### config.mk
export PLATFORM = asap7
export DESIGN_NAME = gpio_mmio
export DESIGN_NICKNAME = d
export VERILOG_FILES = /design/src/rtl/gpio_mmio.sv
export SDC_FILE = /design/constraint.sdc
export NUM_CORES = 1
export LEC_CHECK = 0
export BUFFER_PORTS_ARGS = -buffer_cell BUFx4_ASAP7_75t_R
export CAP_MARGIN = 20
export CORE_ASPECT_RATIO = 1.75
export CORE_UTILIZATION = 47
export CORNER = BC
export DETAILED_ROUTE_END_ITERATION = 6
export PLACE_DENSITY = 0.78
export SLEW_MARGIN = 20
export SYNTH_ARGS = -nofsm -noshare
export SYNTH_HDL_FRONTEND = slang
export SYNTH_SLANG_ARGS = --single-unit
export TNS_END_PERCENT = 20
### constraint.sdc
# times in ps, capacitances in fF
create_clock -name clk -period 230 [get_ports clk]
set_clock_uncertainty 5 [all_clocks]
set_input_delay 46 -clock clk [delete_from_list [all_inputs] [get_ports clk]]
set_output_delay 46 -clock clk [all_outputs]
set_load 3 [all_outputs]
### src/rtl/gpio_mmio.sv
// Memory-mapped GPIO: LED output register with set/clear/toggle aliases, and four
// push-button inputs with synchronizer, debounce, sticky press capture and a
// level interrupt.
module gpio_mmio #(
  parameter logic [31:0] BASE_ADDR       = 32'hFFFF_0000,
  parameter int unsigned DEBOUNCE_CYCLES = 16
) (
  input  logic        clk,
  input  logic        reset_n,
  input  logic [31:0] addr,
  input  logic [31:0] wdata,
  input  logic [3:0]  wstrb,
  input  logic        we,
  input  logic        re,
  output logic [31:0] rdata,
  output logic        rvalid,
  input  logic [3:0]  key_n,
  output logic [9:0]  ledr,
  output logic        irq
);

  localparam int unsigned CntW = $clog2(DEBOUNCE_CYCLES + 1);
  // Counter value at which the next mismatching cycle completes the stable run.
  localparam logic [CntW-1:0] CntLast = CntW'(DEBOUNCE_CYCLES - 1);

  localparam logic [2:0] OffLedOut   = 3'd0;
  localparam logic [2:0] OffLedSet   = 3'd1;
  localparam logic [2:0] OffLedClr   = 3'd2;
  localparam logic [2:0] OffLedTog   = 3'd3;
  localparam logic [2:0] OffKeyState = 3'd4;
  localparam logic [2:0] OffKeyEdge  = 3'd5;
  localparam logic [2:0] OffIrqEn    = 3'd6;

  logic [3:0]      sync1_q, sync2_q;
  logic [3:0]      pressed;
  logic [3:0]      key_deb_q, key_deb_d;
  logic [CntW-1:0] cnt_q [4];
  logic [CntW-1:0] cnt_d [4];
  logic [3:0]      rise;
  logic [9:0]      led_q, led_d;
  logic [3:0]      key_edge_q, key_edge_d;
  logic [3:0]      irq_en_q, irq_en_d;
  logic            irq_q, irq_d;
  logic [31:0]     rdata_q, rdata_d;
  logic            rvalid_q;

  logic            sel, wr, rd;
  logic [2:0]      off;
  logic [9:0]      mask, wbits;
  logic [31:0]     rmux;

  // Upper lanes and sub-word byte offset carry no meaning here.
  logic unused_bits;
  assign unused_bits = ^{wdata[31:10], wstrb[3:2], addr[1:0]};

  assign sel   = (addr[31:5] == BASE_ADDR[31:5]);
  assign off   = addr[4:2];
  assign wr    = we & sel;
  assign rd    = re & sel;
  assign mask  = {{2{wstrb[1]}}, {8{wstrb[0]}}};
  assign wbits = wdata[9:0] & mask;

  assign pressed = ~sync2_q;

  // Per-key debounce: count consecutive mismatching cycles, accept on the Nth.
  always_comb begin
    key_deb_d = key_deb_q;
    for (int k = 0; k < 4; k++) begin
      cnt_d[k] = '0;
      if (pressed[k] != key_deb_q[k]) begin
        if (cnt_q[k] == CntLast) begin
          key_deb_d[k] = pressed[k];
        end else begin
          cnt_d[k] = cnt_q[k] + 1'b1;
        end
      end
    end
  end

  assign rise = key_deb_d & ~key_deb_q;

  // Register writes; a debounced press overrides a same-cycle W1C of its bit.
  always_comb begin
    led_d      = led_q;
    key_edge_d = key_edge_q;
    irq_en_d   = irq_en_q;
    if (wr) begin
      case (off)
        OffLedOut:  led_d = (led_q & ~mask) | wbits;
        OffLedSet:  led_d = led_q | wbits;
        OffLedClr:  led_d = led_q & ~wbits;
        OffLedTog:  led_d = led_q ^ wbits;
        OffKeyEdge: if (wstrb[0]) key_edge_d = key_edge_q & ~wdata[3:0];
        OffIrqEn:   if (wstrb[0]) irq_en_d = wdata[3:0];
        default:    ;
      endcase
    end
    key_edge_d = key_edge_d | rise;
  end

  // irq is registered from next-state values so it tracks KEY_EDGE cycle for cycle.
  assign irq_d = |(key_edge_d & irq_en_d);

  // Read mux from current register values, so a same-cycle write is not visible.
  always_comb begin
    rmux = '0;
    case (off)
      OffLedOut:   rmux = {22'd0, led_q};
      OffKeyState: rmux = {28'd0, key_deb_q};
      OffKeyEdge:  rmux = {28'd0, key_edge_q};
      OffIrqEn:    rmux = {28'd0, irq_en_q};
      default:     rmux = '0;
    endcase
    rdata_d = rd ? rmux : 32'd0;
  end

  // Key synchronizer and debounce state; reset to released.
  always_ff @(posedge clk or negedge reset_n) begin
    if (!reset_n) begin
      sync1_q   <= 4'hF;
      sync2_q   <= 4'hF;
      key_deb_q <= 4'h0;
      for (int k = 0; k < 4; k++) cnt_q[k] <= '0;
    end else begin
      sync1_q   <= key_n;
      sync2_q   <= sync1_q;
      key_deb_q <= key_deb_d;
      for (int k = 0; k < 4; k++) cnt_q[k] <= cnt_d[k];
    end
  end

  // Bus-visible registers and registered outputs.
  always_ff @(posedge clk or negedge reset_n) begin
    if (!reset_n) begin
      led_q      <= '0;
      key_edge_q <= '0;
      irq_en_q   <= '0;
      irq_q      <= 1'b0;
      rdata_q    <= '0;
      rvalid_q   <= 1'b0;
    end else begin
      led_q      <= led_d;
      key_edge_q <= key_edge_d;
      irq_en_q   <= irq_en_d;
      irq_q      <= irq_d;
      rdata_q    <= rdata_d;
      rvalid_q   <= rd;
    end
  end

  assign ledr   = led_q;
  assign irq    = irq_q;
  assign rdata  = rdata_q;
  assign rvalid = rvalid_q;

endmodule

==> results.py, run 1 <==
metrics = {
    "outcome": {
        "status": "completed",
    },
    "critical_path": {
        "crit_top_cell": "OR4x1",
        "slowest_delay_ps": 39,
        "cp-startpoint": "addr[14]",
        "timing_worst_setup_path_type": "input port to flop",
        "slowest_stage": "OR4x1",
        "reg2reg_from": "cnt_q[5]",
        "cp_data_arrival_time_ps": 240,
        "cp.required_ps": 267,
        "cp-start-kind": "input port",
        "cp_cell_sequence": "BUFx4, OR4x1, OR5x1, OR4x1, OR3x1, AO32x1, AO221x2",
        "ff2ff_setup_slack_ps": 28,
        "cp-end-kind": "flop",
        "cp_max_fo": 4,
    },
    "routing": {
        "first_iter_violations": 35,
        "vias_per_cell": 5.59,
        "ant_nets": 0,
        "remaining_drc_errors": 0,
        "vias": 3244,
        "dr.pass1.iters": 3,
        "routed_wl_um": 897,
        "wire_per_inst_um": 1.55,
    },
    "timing": {
        "fin_hold_ws_ps": 2.71,
        "worst_pin_slew_ps": 112,
        "drv_slew": 0,
        "clock.fmax_mhz": 4930,
        "hold_viol_final": 0,
        "max_slew_margin": 0.649,
        "setup_violations": 0,
        "min_period_ps": 203,
        "rsz0062_at_grt": "no",
        "tns_ps": 0,
        "min_period_over_period": 0.882,
    },
    "synth": {
        "ys_types": 32,
        "async_flop_share": 1.00,
        "syn_inst": 326,
        "ys_warn_count": 1,
        "synth_top_area_cell": "DFFASRHQNx1",
        "yosys-top-cells-area": "DFFASRHQNx1 51%, AO21x1 6.5%, INVx1 5.1%, NAND2x1 4.8%, BUFx2 4.4%",
        "synthFlopType": "DFFASRHQNx1",
        "netlist_area_um2": 45.9,
        "syn_avg_cell_area_um2": 0.141,
        "yosys-top-cells-count": "62 x DFFASRHQNx1, 53 x INVx1, 34 x AO21x1",
        "synth_top_cell_area_share": 0.512,
        "yosysSeqAreaShare": 0.512,
        "yosysMostFrequentCell": "DFFASRHQNx1",
        "ys_ff_latch": 62,
    },
    "clock_network": {
        "post_cts_resized": 0,
        "clk_pin_slew_ps": 17,
        "postCtsSetupRepairBufs": 0,
        "clockRootBuffer": "BUFx4",
        "cts_buffer_depth": 2,
        "ctsHoldBuffers": 4,
        "cts_tree": "done",
        "cts_buffers": 9,
        "clk_latency_ps": 47,
        "cts_max_level": 3,
        "clkSinkCount": 62,
    },
    "global_routing": {
        "grt_usage": 0.0810,
        "grt_pass1_vias": 3211,
        "overflow": 0,
        "grt_pass1_wl_um": 1460,
        "grt_max_degree": 46,
    },
    "die": {
        "core_um2": 95.9,
        "dieHeight_um": 15.1,
        "pin_count": 120,
        "dieArea_um2": 143,
        "initial_utilization": 0.479,
        "fp-row-count": 48,
        "die_w_um": 9.47,
    },
    "power": {
        "seqPwrFrac": 0.392,
        "peakVddDrop_mv": 4.01,
        "power.share.clock": 0.439,
        "p_int_w": 0.000457,
        "powerDensity_nw_per_um2": 11400,
        "p_switching_w": 0.000233,
        "power_frac_comb": 0.169,
        "swShare": 0.338,
        "power.leakage_nw": 29.8,
    },
    "cells_and_area": {
        "diodes": 0,
        "drive_gt1_frac": 0.316,
        "final_util": 0.634,
        "syn_to_final_growth_pct": 32.6,
        "nets": 555,
        "final_area_um2": 60.8,
    },
    "placed_design": {
        "port-buffer-count": 71,
        "dpl.hpwl_um": 731,
        "gp_congestion": 0.533,
        "place_area_um2": 58.9,
    },
    "job": {
        "maxCapViolations": 0,
    },
    "hold_path": {
        "hold_class": "input port to async pin",
    },
}
[path summary, 6_finish.rpt]
check                      cells past startpoint           end
max                                            7           irq
max in group asynchronous                      2  key_deb_q[2]
min reg2reg                                    1    sync2_q[1]
min in group clk                               2    sync1_q[3]
max reg2reg                                    7           irq
min                                            1       ledr[4]
[power by group through the flow]
stage | registers, W | clock network, W | logic [W]
after floorplan | 0.000277 | 0 | 0.0000737
after global placement | 0.000278 | 0 | 0.000113
after detailed placement | 0.000278 | 0 | 0.000114
after CTS | 0.000271 | 0.000306 | 0.000115
after global routing | 0.000271 | 0.000319 | 0.000122
final | 0.000271 | 0.000303 | 0.000116
[stage by stage]
stage,cells,power (W),setup WS (ps)
3_3_place_gp,560,0.000390,-19.4
4_1_cts,580,0.000692,28.8
5_1_grt,580,0.000712,24.0
2_1_floorplan,408,0.000350,-1.17
3_5_place_dp,560,0.000392,-19.2
6_report,580,0.000690,27.1
[area by class of cell]
type	instances	area, um^2
inverters	53	2.32
flip-flops and latches	62	23.5
tie cells	84	3.67
well taps	96	2.80
clock inverters	6	0.525
repair buffers	90	8.85
fillers	549	35.1
clock buffers	10	1.15
multi-input cells	179	18.0
[sequential cells by signal, summed over array words and instances (netlist names)]
name	cells
key_edge_q	4
rdata	10
rvalid	1
irq_en_q	4
irq	1
ledr	10
sync1_q	4
key_deb_q	4
cnt_q	20
sync2_q	4
[cells by family after synthesis]
family / after synthesis / share of synthesized area
simple gates: 106 / 0.214
buf+inv: 83 / 0.100
compound gates: 65 / 0.144
flops: 62 / 0.512
xor+xnor: 8 / 0.0280
other cells: 2 / 0.00191
[cells in the final DEF (no fill, tap or decap), types with 7 or more instances in the layout]
cell,count
OR3x1,14
AO21x1,34
NAND2x1,25
TIEHIx1,62
BUFx4,80
INVx1,53
BUFx3,15
AND4x1,11
OA21x2,8
OR2x2,7
AND2x2,13
TIELOx1,22
DFFASRHQNx1,62
NOR2x1,11
AND3x1,13
[per-layer routing]
metal  global-route usage  wire [um]  vias to the layer above
M6                      0          0                        0
M1                      -          -                     1276
M5                 0.0329         35                        0
M7                      0          0                        -
M2                  0.143        277                     1725
M3                  0.172        471                      199
M4                 0.0492        113                       44
[critical path, delay by kind of cell]
| kind | cells | cell delay (ps) |
|---|---|---|
| buffers and inverters | 1 | 16 |
| AND/OR/NAND/NOR | 4 | 125 |
| AO/OA/AOI/OAI | 2 | 52 |
Power figures use the tool's default switching activity.
==> run 2: changes to the inputs <==
==> config.mk (replaced) <==
export PLATFORM = asap7
export DESIGN_NAME = gpio_mmio
export DESIGN_NICKNAME = d
export VERILOG_FILES = /design/src/rtl/gpio_mmio.sv
export SDC_FILE = /design/constraint.sdc
export NUM_CORES = 1
export LEC_CHECK = 0
export BUFFER_PORTS_ARGS = -buffer_cell BUFx2_ASAP7_75t_R
export CAP_MARGIN = 0
export CORE_ASPECT_RATIO = 1.75
export CORE_UTILIZATION = 48
export CORNER = BC
export CTS_BUF_LIST = BUFx4_ASAP7_75t_R BUFx8_ASAP7_75t_R
export DETAILED_ROUTE_END_ITERATION = 6
export PLACE_DENSITY = 0.8
export SLEW_MARGIN = 20
export SYNTH_ARGS = -nofsm -noshare
export SYNTH_HDL_FRONTEND = slang
export SYNTH_SLANG_ARGS = --single-unit
export TNS_END_PERCENT = 20
==> results.py, run 2 (synthesis gave the netlist of run 1 again) <==
metrics = {
    "outcome": {
        "status": "completed",
    },
    "timing": {
        "min_period_over_period": 0.879,
        "setup_violations": 0,
        "min_period_ps": 202,
        "max_slew_margin": 0.643,
        "clock.fmax_mhz": 4940,
        "worst_pin_slew_ps": 114,
        "hold_viol_final": 0,
        "rsz0062_at_grt": "no",
        "tns_ps": 0,
        "drv_slew": 0,
    },
    "die": {
        "core_um2": 93.2,
        "dieHeight_um": 14.9,
        "initial_utilization": 0.492,
        "die_w_um": 9.39,
        "fp-row-count": 47,
        "pin_count": 120,
        "dieArea_um2": 140,
    },
    "placed_design": {
        "place_inst": 557,
        "port-buffer-count": 71,
        "dpl.hpwl_um": 713,
        "gp_congestion": 0.545,
    },
    "power": {
        "peakVddDrop_mv": 4.36,
        "power.leakage_nw": 27.0,
        "powerDensity_nw_per_um2": 11300,
    },
    "clock_network": {
        "cts_buffer_depth": 2,
        "cts_tree": "done",
        "clk_latency_ps": 45,
        "cts_buffers": 9,
        "clockRootBuffer": "BUFx4",
        "cts_max_level": 3,
        "clkSinkCount": 62,
        "post_cts_resized": 0,
        "clk_pin_slew_ps": 15,
        "postCtsSetupRepairBufs": 0,
    },
    "cells_and_area": {
        "layout_common_cells": "75 x BUFx2, 62 x DFFASRHQNx1, 62 x TIEHIx1",
        "fin_cells": 574,
        "diodes": 0,
        "nFillCells": 516,
        "multi_input_area_um2": 18.0,
        "layout.area.seq_um2": 23.5,
        "drive_gt1_frac": 0.310,
        "nets": 554,
        "top_register": "cnt_q",
        "mostFrequentLayoutCell": "BUFx2",
        "syn_to_final_growth_pct": 27.4,
        "largest_reg_flops": 20,
    },
    "global_routing": {
        "grt_pass1_wl_um": 1440,
        "overflow": 0,
        "grt_max_degree": 32,
        "grt_usage": 0.0788,
        "grt_pass1_vias": 3251,
    },
    "critical_path": {
        "slowest_delay_ps": 52,
        "timing_worst_setup_path_type": "flop to flop",
        "cp.required_ps": 258,
        "cp-start-kind": "flop",
        "cp_data_arrival_time_ps": 230,
        "ff2ff_setup_slack_ps": 28,
        "cp_max_fo": 4,
        "cp-end-kind": "flop",
        "cp_cell_sequence": "OR3x1, OR2x2, NOR2x1, AO32x1, AO21x1, AO22x1, AO221x2",
        "slowest_stage": "DFFASRHQNx1",
    },
    "routing": {
        "remaining_drc_errors": 0,
        "wire_per_inst_um": 1.51,
        "routed_wl_um": 866,
        "dr.pass1.iters": 5,
        "vias": 3338,
        "ant_nets": 0,
        "vias_per_cell": 5.82,
        "first_iter_violations": 66,
    },
    "hold_path": {
        "hold_class": "input port to flop",
    },
    "job": {
        "maxCapViolations": 0,
    },
}
[run 2: final timing paths]
kind / from / endpoint / cells past startpoint
max: cnt_q[5] / irq / 7
min reg2reg: sync1_q[3] / sync2_q[3] / 1
max in group asynchronous: reset_n / irq_en_q[0] / 2
max reg2reg: cnt_q[5] / irq / 7
min in group asynchronous: reset_n / cnt_q[13] / 1
min: key_n[0] / sync1_q[0] / 2
[run 2: where the power goes]
group,leakage [nW],total (W),switching (W),internal (W)
registers,6.54,0.000271,0.00000943,0.000262
clock network,1.19,0.000284,0.000131,0.000153
logic,19.3,0.000106,0.0000602,0.0000458
[run 2: timing repair]
item                                    4_1_cts  5_1_grt
endpoints found under the hold margin         4        0
endpoints found under the setup margin        0        0
hold buffers                                  4        0
[run 2: routing by layer]
| metal | vias to the layer above | global-route usage | routed length, um | part of all wire |
|---|---|---|---|---|
| M7 | - | 0 | 0 | 0 |
| M6 | 0 | 0 | 0 | 0 |
| M5 | 0 | 0.0307 | 33 | 0.038 |
| M4 | 44 | 0.0458 | 117 | 0.14 |
| M3 | 236 | 0.167 | 465 | 0.54 |
| M2 | 1787 | 0.142 | 250 | 0.29 |
| M1 | 1271 | - | - | - |
[run 2: worst max-delay path, delay by kind of cell (launching register included)]
kind	cells	cell delay, ps
compound gates	4	66
simple gates	3	65
flops	1	52
[run 2: layout make-up]
class | count | share of cell area
clock inverter | 1 | 0.00125
multi-input combinational | 179 | 0.308
sequential | 62 | 0.402
tap | 94 | 0.0469
timing repair buffer | 89 | 0.114
inverter | 53 | 0.0397
tie | 84 | 0.0629
clock buffer | 12 | 0.0247
[run 2: stage by stage]
step	instance area (um^2)	setup slack, ps	util	hold slack, ps	total power, W
after floorplan	49.8	-1.17	-	15.2	0.000350
after global placement	56.6	-13.9	0.608	26.4	0.000379
after detailed placement	56.6	-13.8	0.608	26.4	0.000381
after CTS	58.5	27.4	0.627	4.85	0.000663
after global routing	58.5	20.4	0.627	3.42	0.000682
final	58.5	27.8	0.627	5.50	0.000662
==> run 3: changes to the inputs <==
--- a/config.mk
+++ b/config.mk
@@ -8,11 +8,12 @@
 export BUFFER_PORTS_ARGS = -buffer_cell BUFx2_ASAP7_75t_R
 export CAP_MARGIN = 0
 export CORE_ASPECT_RATIO = 1.75
-export CORE_UTILIZATION = 48
+export CORE_MARGIN = 0.5
+export CORE_UTILIZATION = 40
 export CORNER = BC
 export CTS_BUF_LIST = BUFx4_ASAP7_75t_R BUFx8_ASAP7_75t_R
 export DETAILED_ROUTE_END_ITERATION = 6
-export PLACE_DENSITY = 0.8
+export PLACE_DENSITY = 0.69
 export SLEW_MARGIN = 20
 export SYNTH_ARGS = -nofsm -noshare
 export SYNTH_HDL_FRONTEND = slang
==> results.py, run 3 (synthesis gave the netlist of run 1 again) <==
metrics = {
    "critical_path": {
        "timing_worst_setup_path_type": "flop to flop",
        "cp-end-kind": "flop",
        "cp.required_ps": 259,
        "cp_max_fo": 4,
        "cp-start-kind": "flop",
        "cp_data_arrival_time_ps": 234,
    },
    "cells_and_area": {
        "drive_gt1_frac": 0.316,
        "syn_to_final_growth_pct": 28.5,
        "mostFrequentLayoutCell": "BUFx2",
        "nets": 555,
        "layout_common_cells": "75 x BUFx2, 62 x DFFASRHQNx1, 62 x TIEHIx1",
        "diodes": 0,
        "final_area_um2": 58.9,
        "largest_reg_flops": 20,
        "top_register": "cnt_q",
        "final_util": 0.522,
        "nFillCells": 650,
    },
    "placed_design": {
        "place_ws_ps": -15.2,
        "gp_congestion": 0.555,
        "port-buffer-count": 71,
        "place_area_um2": 57.0,
        "dpl.hpwl_um": 689,
    },
    "die": {
        "initial_utilization": 0.406,
        "core_um2": 113,
        "dieArea_um2": 138,
        "die_w_um": 9.10,
        "dieHeight_um": 15.2,
        "fp-row-count": 52,
        "pin_count": 120,
    },
    "timing": {
        "clock.fmax_mhz": 4890,
        "tns_ps": 0,
        "final.setup.worst_slack_ps": 25.4,
        "rsz0062_at_grt": "no",
        "drv_slew": 0,
        "max_slew_margin": 0.628,
        "worst_pin_slew_ps": 119,
        "hold_viol_final": 0,
        "min_period_over_period": 0.890,
        "min_period_ps": 205,
        "setup_violations": 0,
    },
    "clock_network": {
        "clockRootBuffer": "BUFx4",
        "cts_buffers": 9,
        "cts_tree": "done",
        "clk_pin_slew_ps": 16,
        "post_cts_resized": 0,
        "cts_max_level": 3,
        "clk_latency_ps": 46,
        "ctsHoldBuffers": 4,
        "postCtsSetupRepairBufs": 0,
        "cts_buffer_depth": 2,
        "clkSinkCount": 62,
    },
    "routing": {
        "remaining_drc_errors": 0,
        "wire_per_inst_um": 1.45,
        "vias_per_cell": 5.54,
        "first_iter_violations": 38,
        "routed_wl_um": 852,
        "ant_nets": 0,
        "dr.pass1.iters": 4,
        "vias": 3259,
    },
    "power": {
        "peakVddDrop_mv": 3.09,
        "swShare": 0.320,
        "powerDensity_nw_per_um2": 11400,
        "power.leakage_nw": 27.2,
        "power.share.clock": 0.439,
        "power.total_w": 0.000672,
        "p_switching_w": 0.000215,
        "power_frac_comb": 0.157,
        "seqPwrFrac": 0.404,
        "p_int_w": 0.000457,
    },
    "job": {
        "maxCapViolations": 0,
    },
    "global_routing": {
        "grt_pass1_wl_um": 1420,
        "grt_max_degree": 35,
        "overflow": 0,
        "grt_pass1_vias": 3259,
        "grt_usage": 0.0815,
    },
    "hold_path": {
        "hold_class": "input port to flop",
    },
    "outcome": {
        "status": "completed",
    },
}
[run 3: path summary, 6_finish.rpt]
| check | endpoint | from | cells after the start | slack [ps] |
|---|---|---|---|---|
| max | irq | cnt_q[5] | 7 | 25 |
| min | sync1_q[2] | key_n[2] | 2 | 5 |
| max reg2reg | irq | cnt_q[5] | 7 | 25 |
| min reg2reg | sync2_q[0] | sync1_q[0] | 1 | 26 |
| max in group asynchronous | rdata[7] | reset_n | 2 | 134 |
| min in group asynchronous | cnt_q[11] | reset_n | 1 | 15 |
[run 3: power by group through the flow]
stage | Combinational [W] | Clock [W] | Sequential, W
final | 0.000106 | 0.000295 | 0.000271
after global routing | 0.000111 | 0.000311 | 0.000272
after CTS | 0.000105 | 0.000299 | 0.000271
after detailed placement | 0.000104 | 0 | 0.000278
after global placement | 0.000103 | 0 | 0.000278
after floorplan | 0.0000737 | 0 | 0.000277
[run 3: cell type report]
| cell class | count | area (um^2) | area share |
|---|---|---|---|
| Multi-Input combinational cell | 179 | 18.0 | 0.305 |
| Inverter | 53 | 2.32 | 0.0393 |
| Timing Repair Buffer | 90 | 6.78 | 0.115 |
| Sequential cell | 62 | 23.5 | 0.399 |
| Clock buffer | 13 | 1.40 | 0.0237 |
| Clock inverter | 3 | 0.233 | 0.00396 |
| Tie cell | 84 | 3.67 | 0.0623 |
| Tap cell | 104 | 3.03 | 0.0514 |
[run 3: critical path, cell delays in order, from the launching register on]
cell and delay, ps:
DFFASRHQNx1 53, OR3x1 31, OR2x2 24, NOR2x1 10, AO32x1 18, AO21x1 14, AO22x1 18, AO221x2 17
[run 3: metrics by stage]
| step | cells | hold WS (ps) |
|---|---|---|
| after floorplan | 408 | 15.2 |
| after global placement | 568 | 26.5 |
| after detailed placement | 568 | 26.6 |
| after CTS | 588 | 4.26 |
| after global routing | 588 | 2.83 |
| final | 588 | 4.98 |
[run 3: metal layers]
layer | GRT usage | vias up | wire, um
M7 | 0 | - | 0
M6 | 0 | 0 | 0
M5 | 0.0291 | 0 | 31
M4 | 0.0323 | 40 | 81
M3 | 0.177 | 189 | 464
M2 | 0.158 | 1754 | 274
M1 | - | 1276 | -
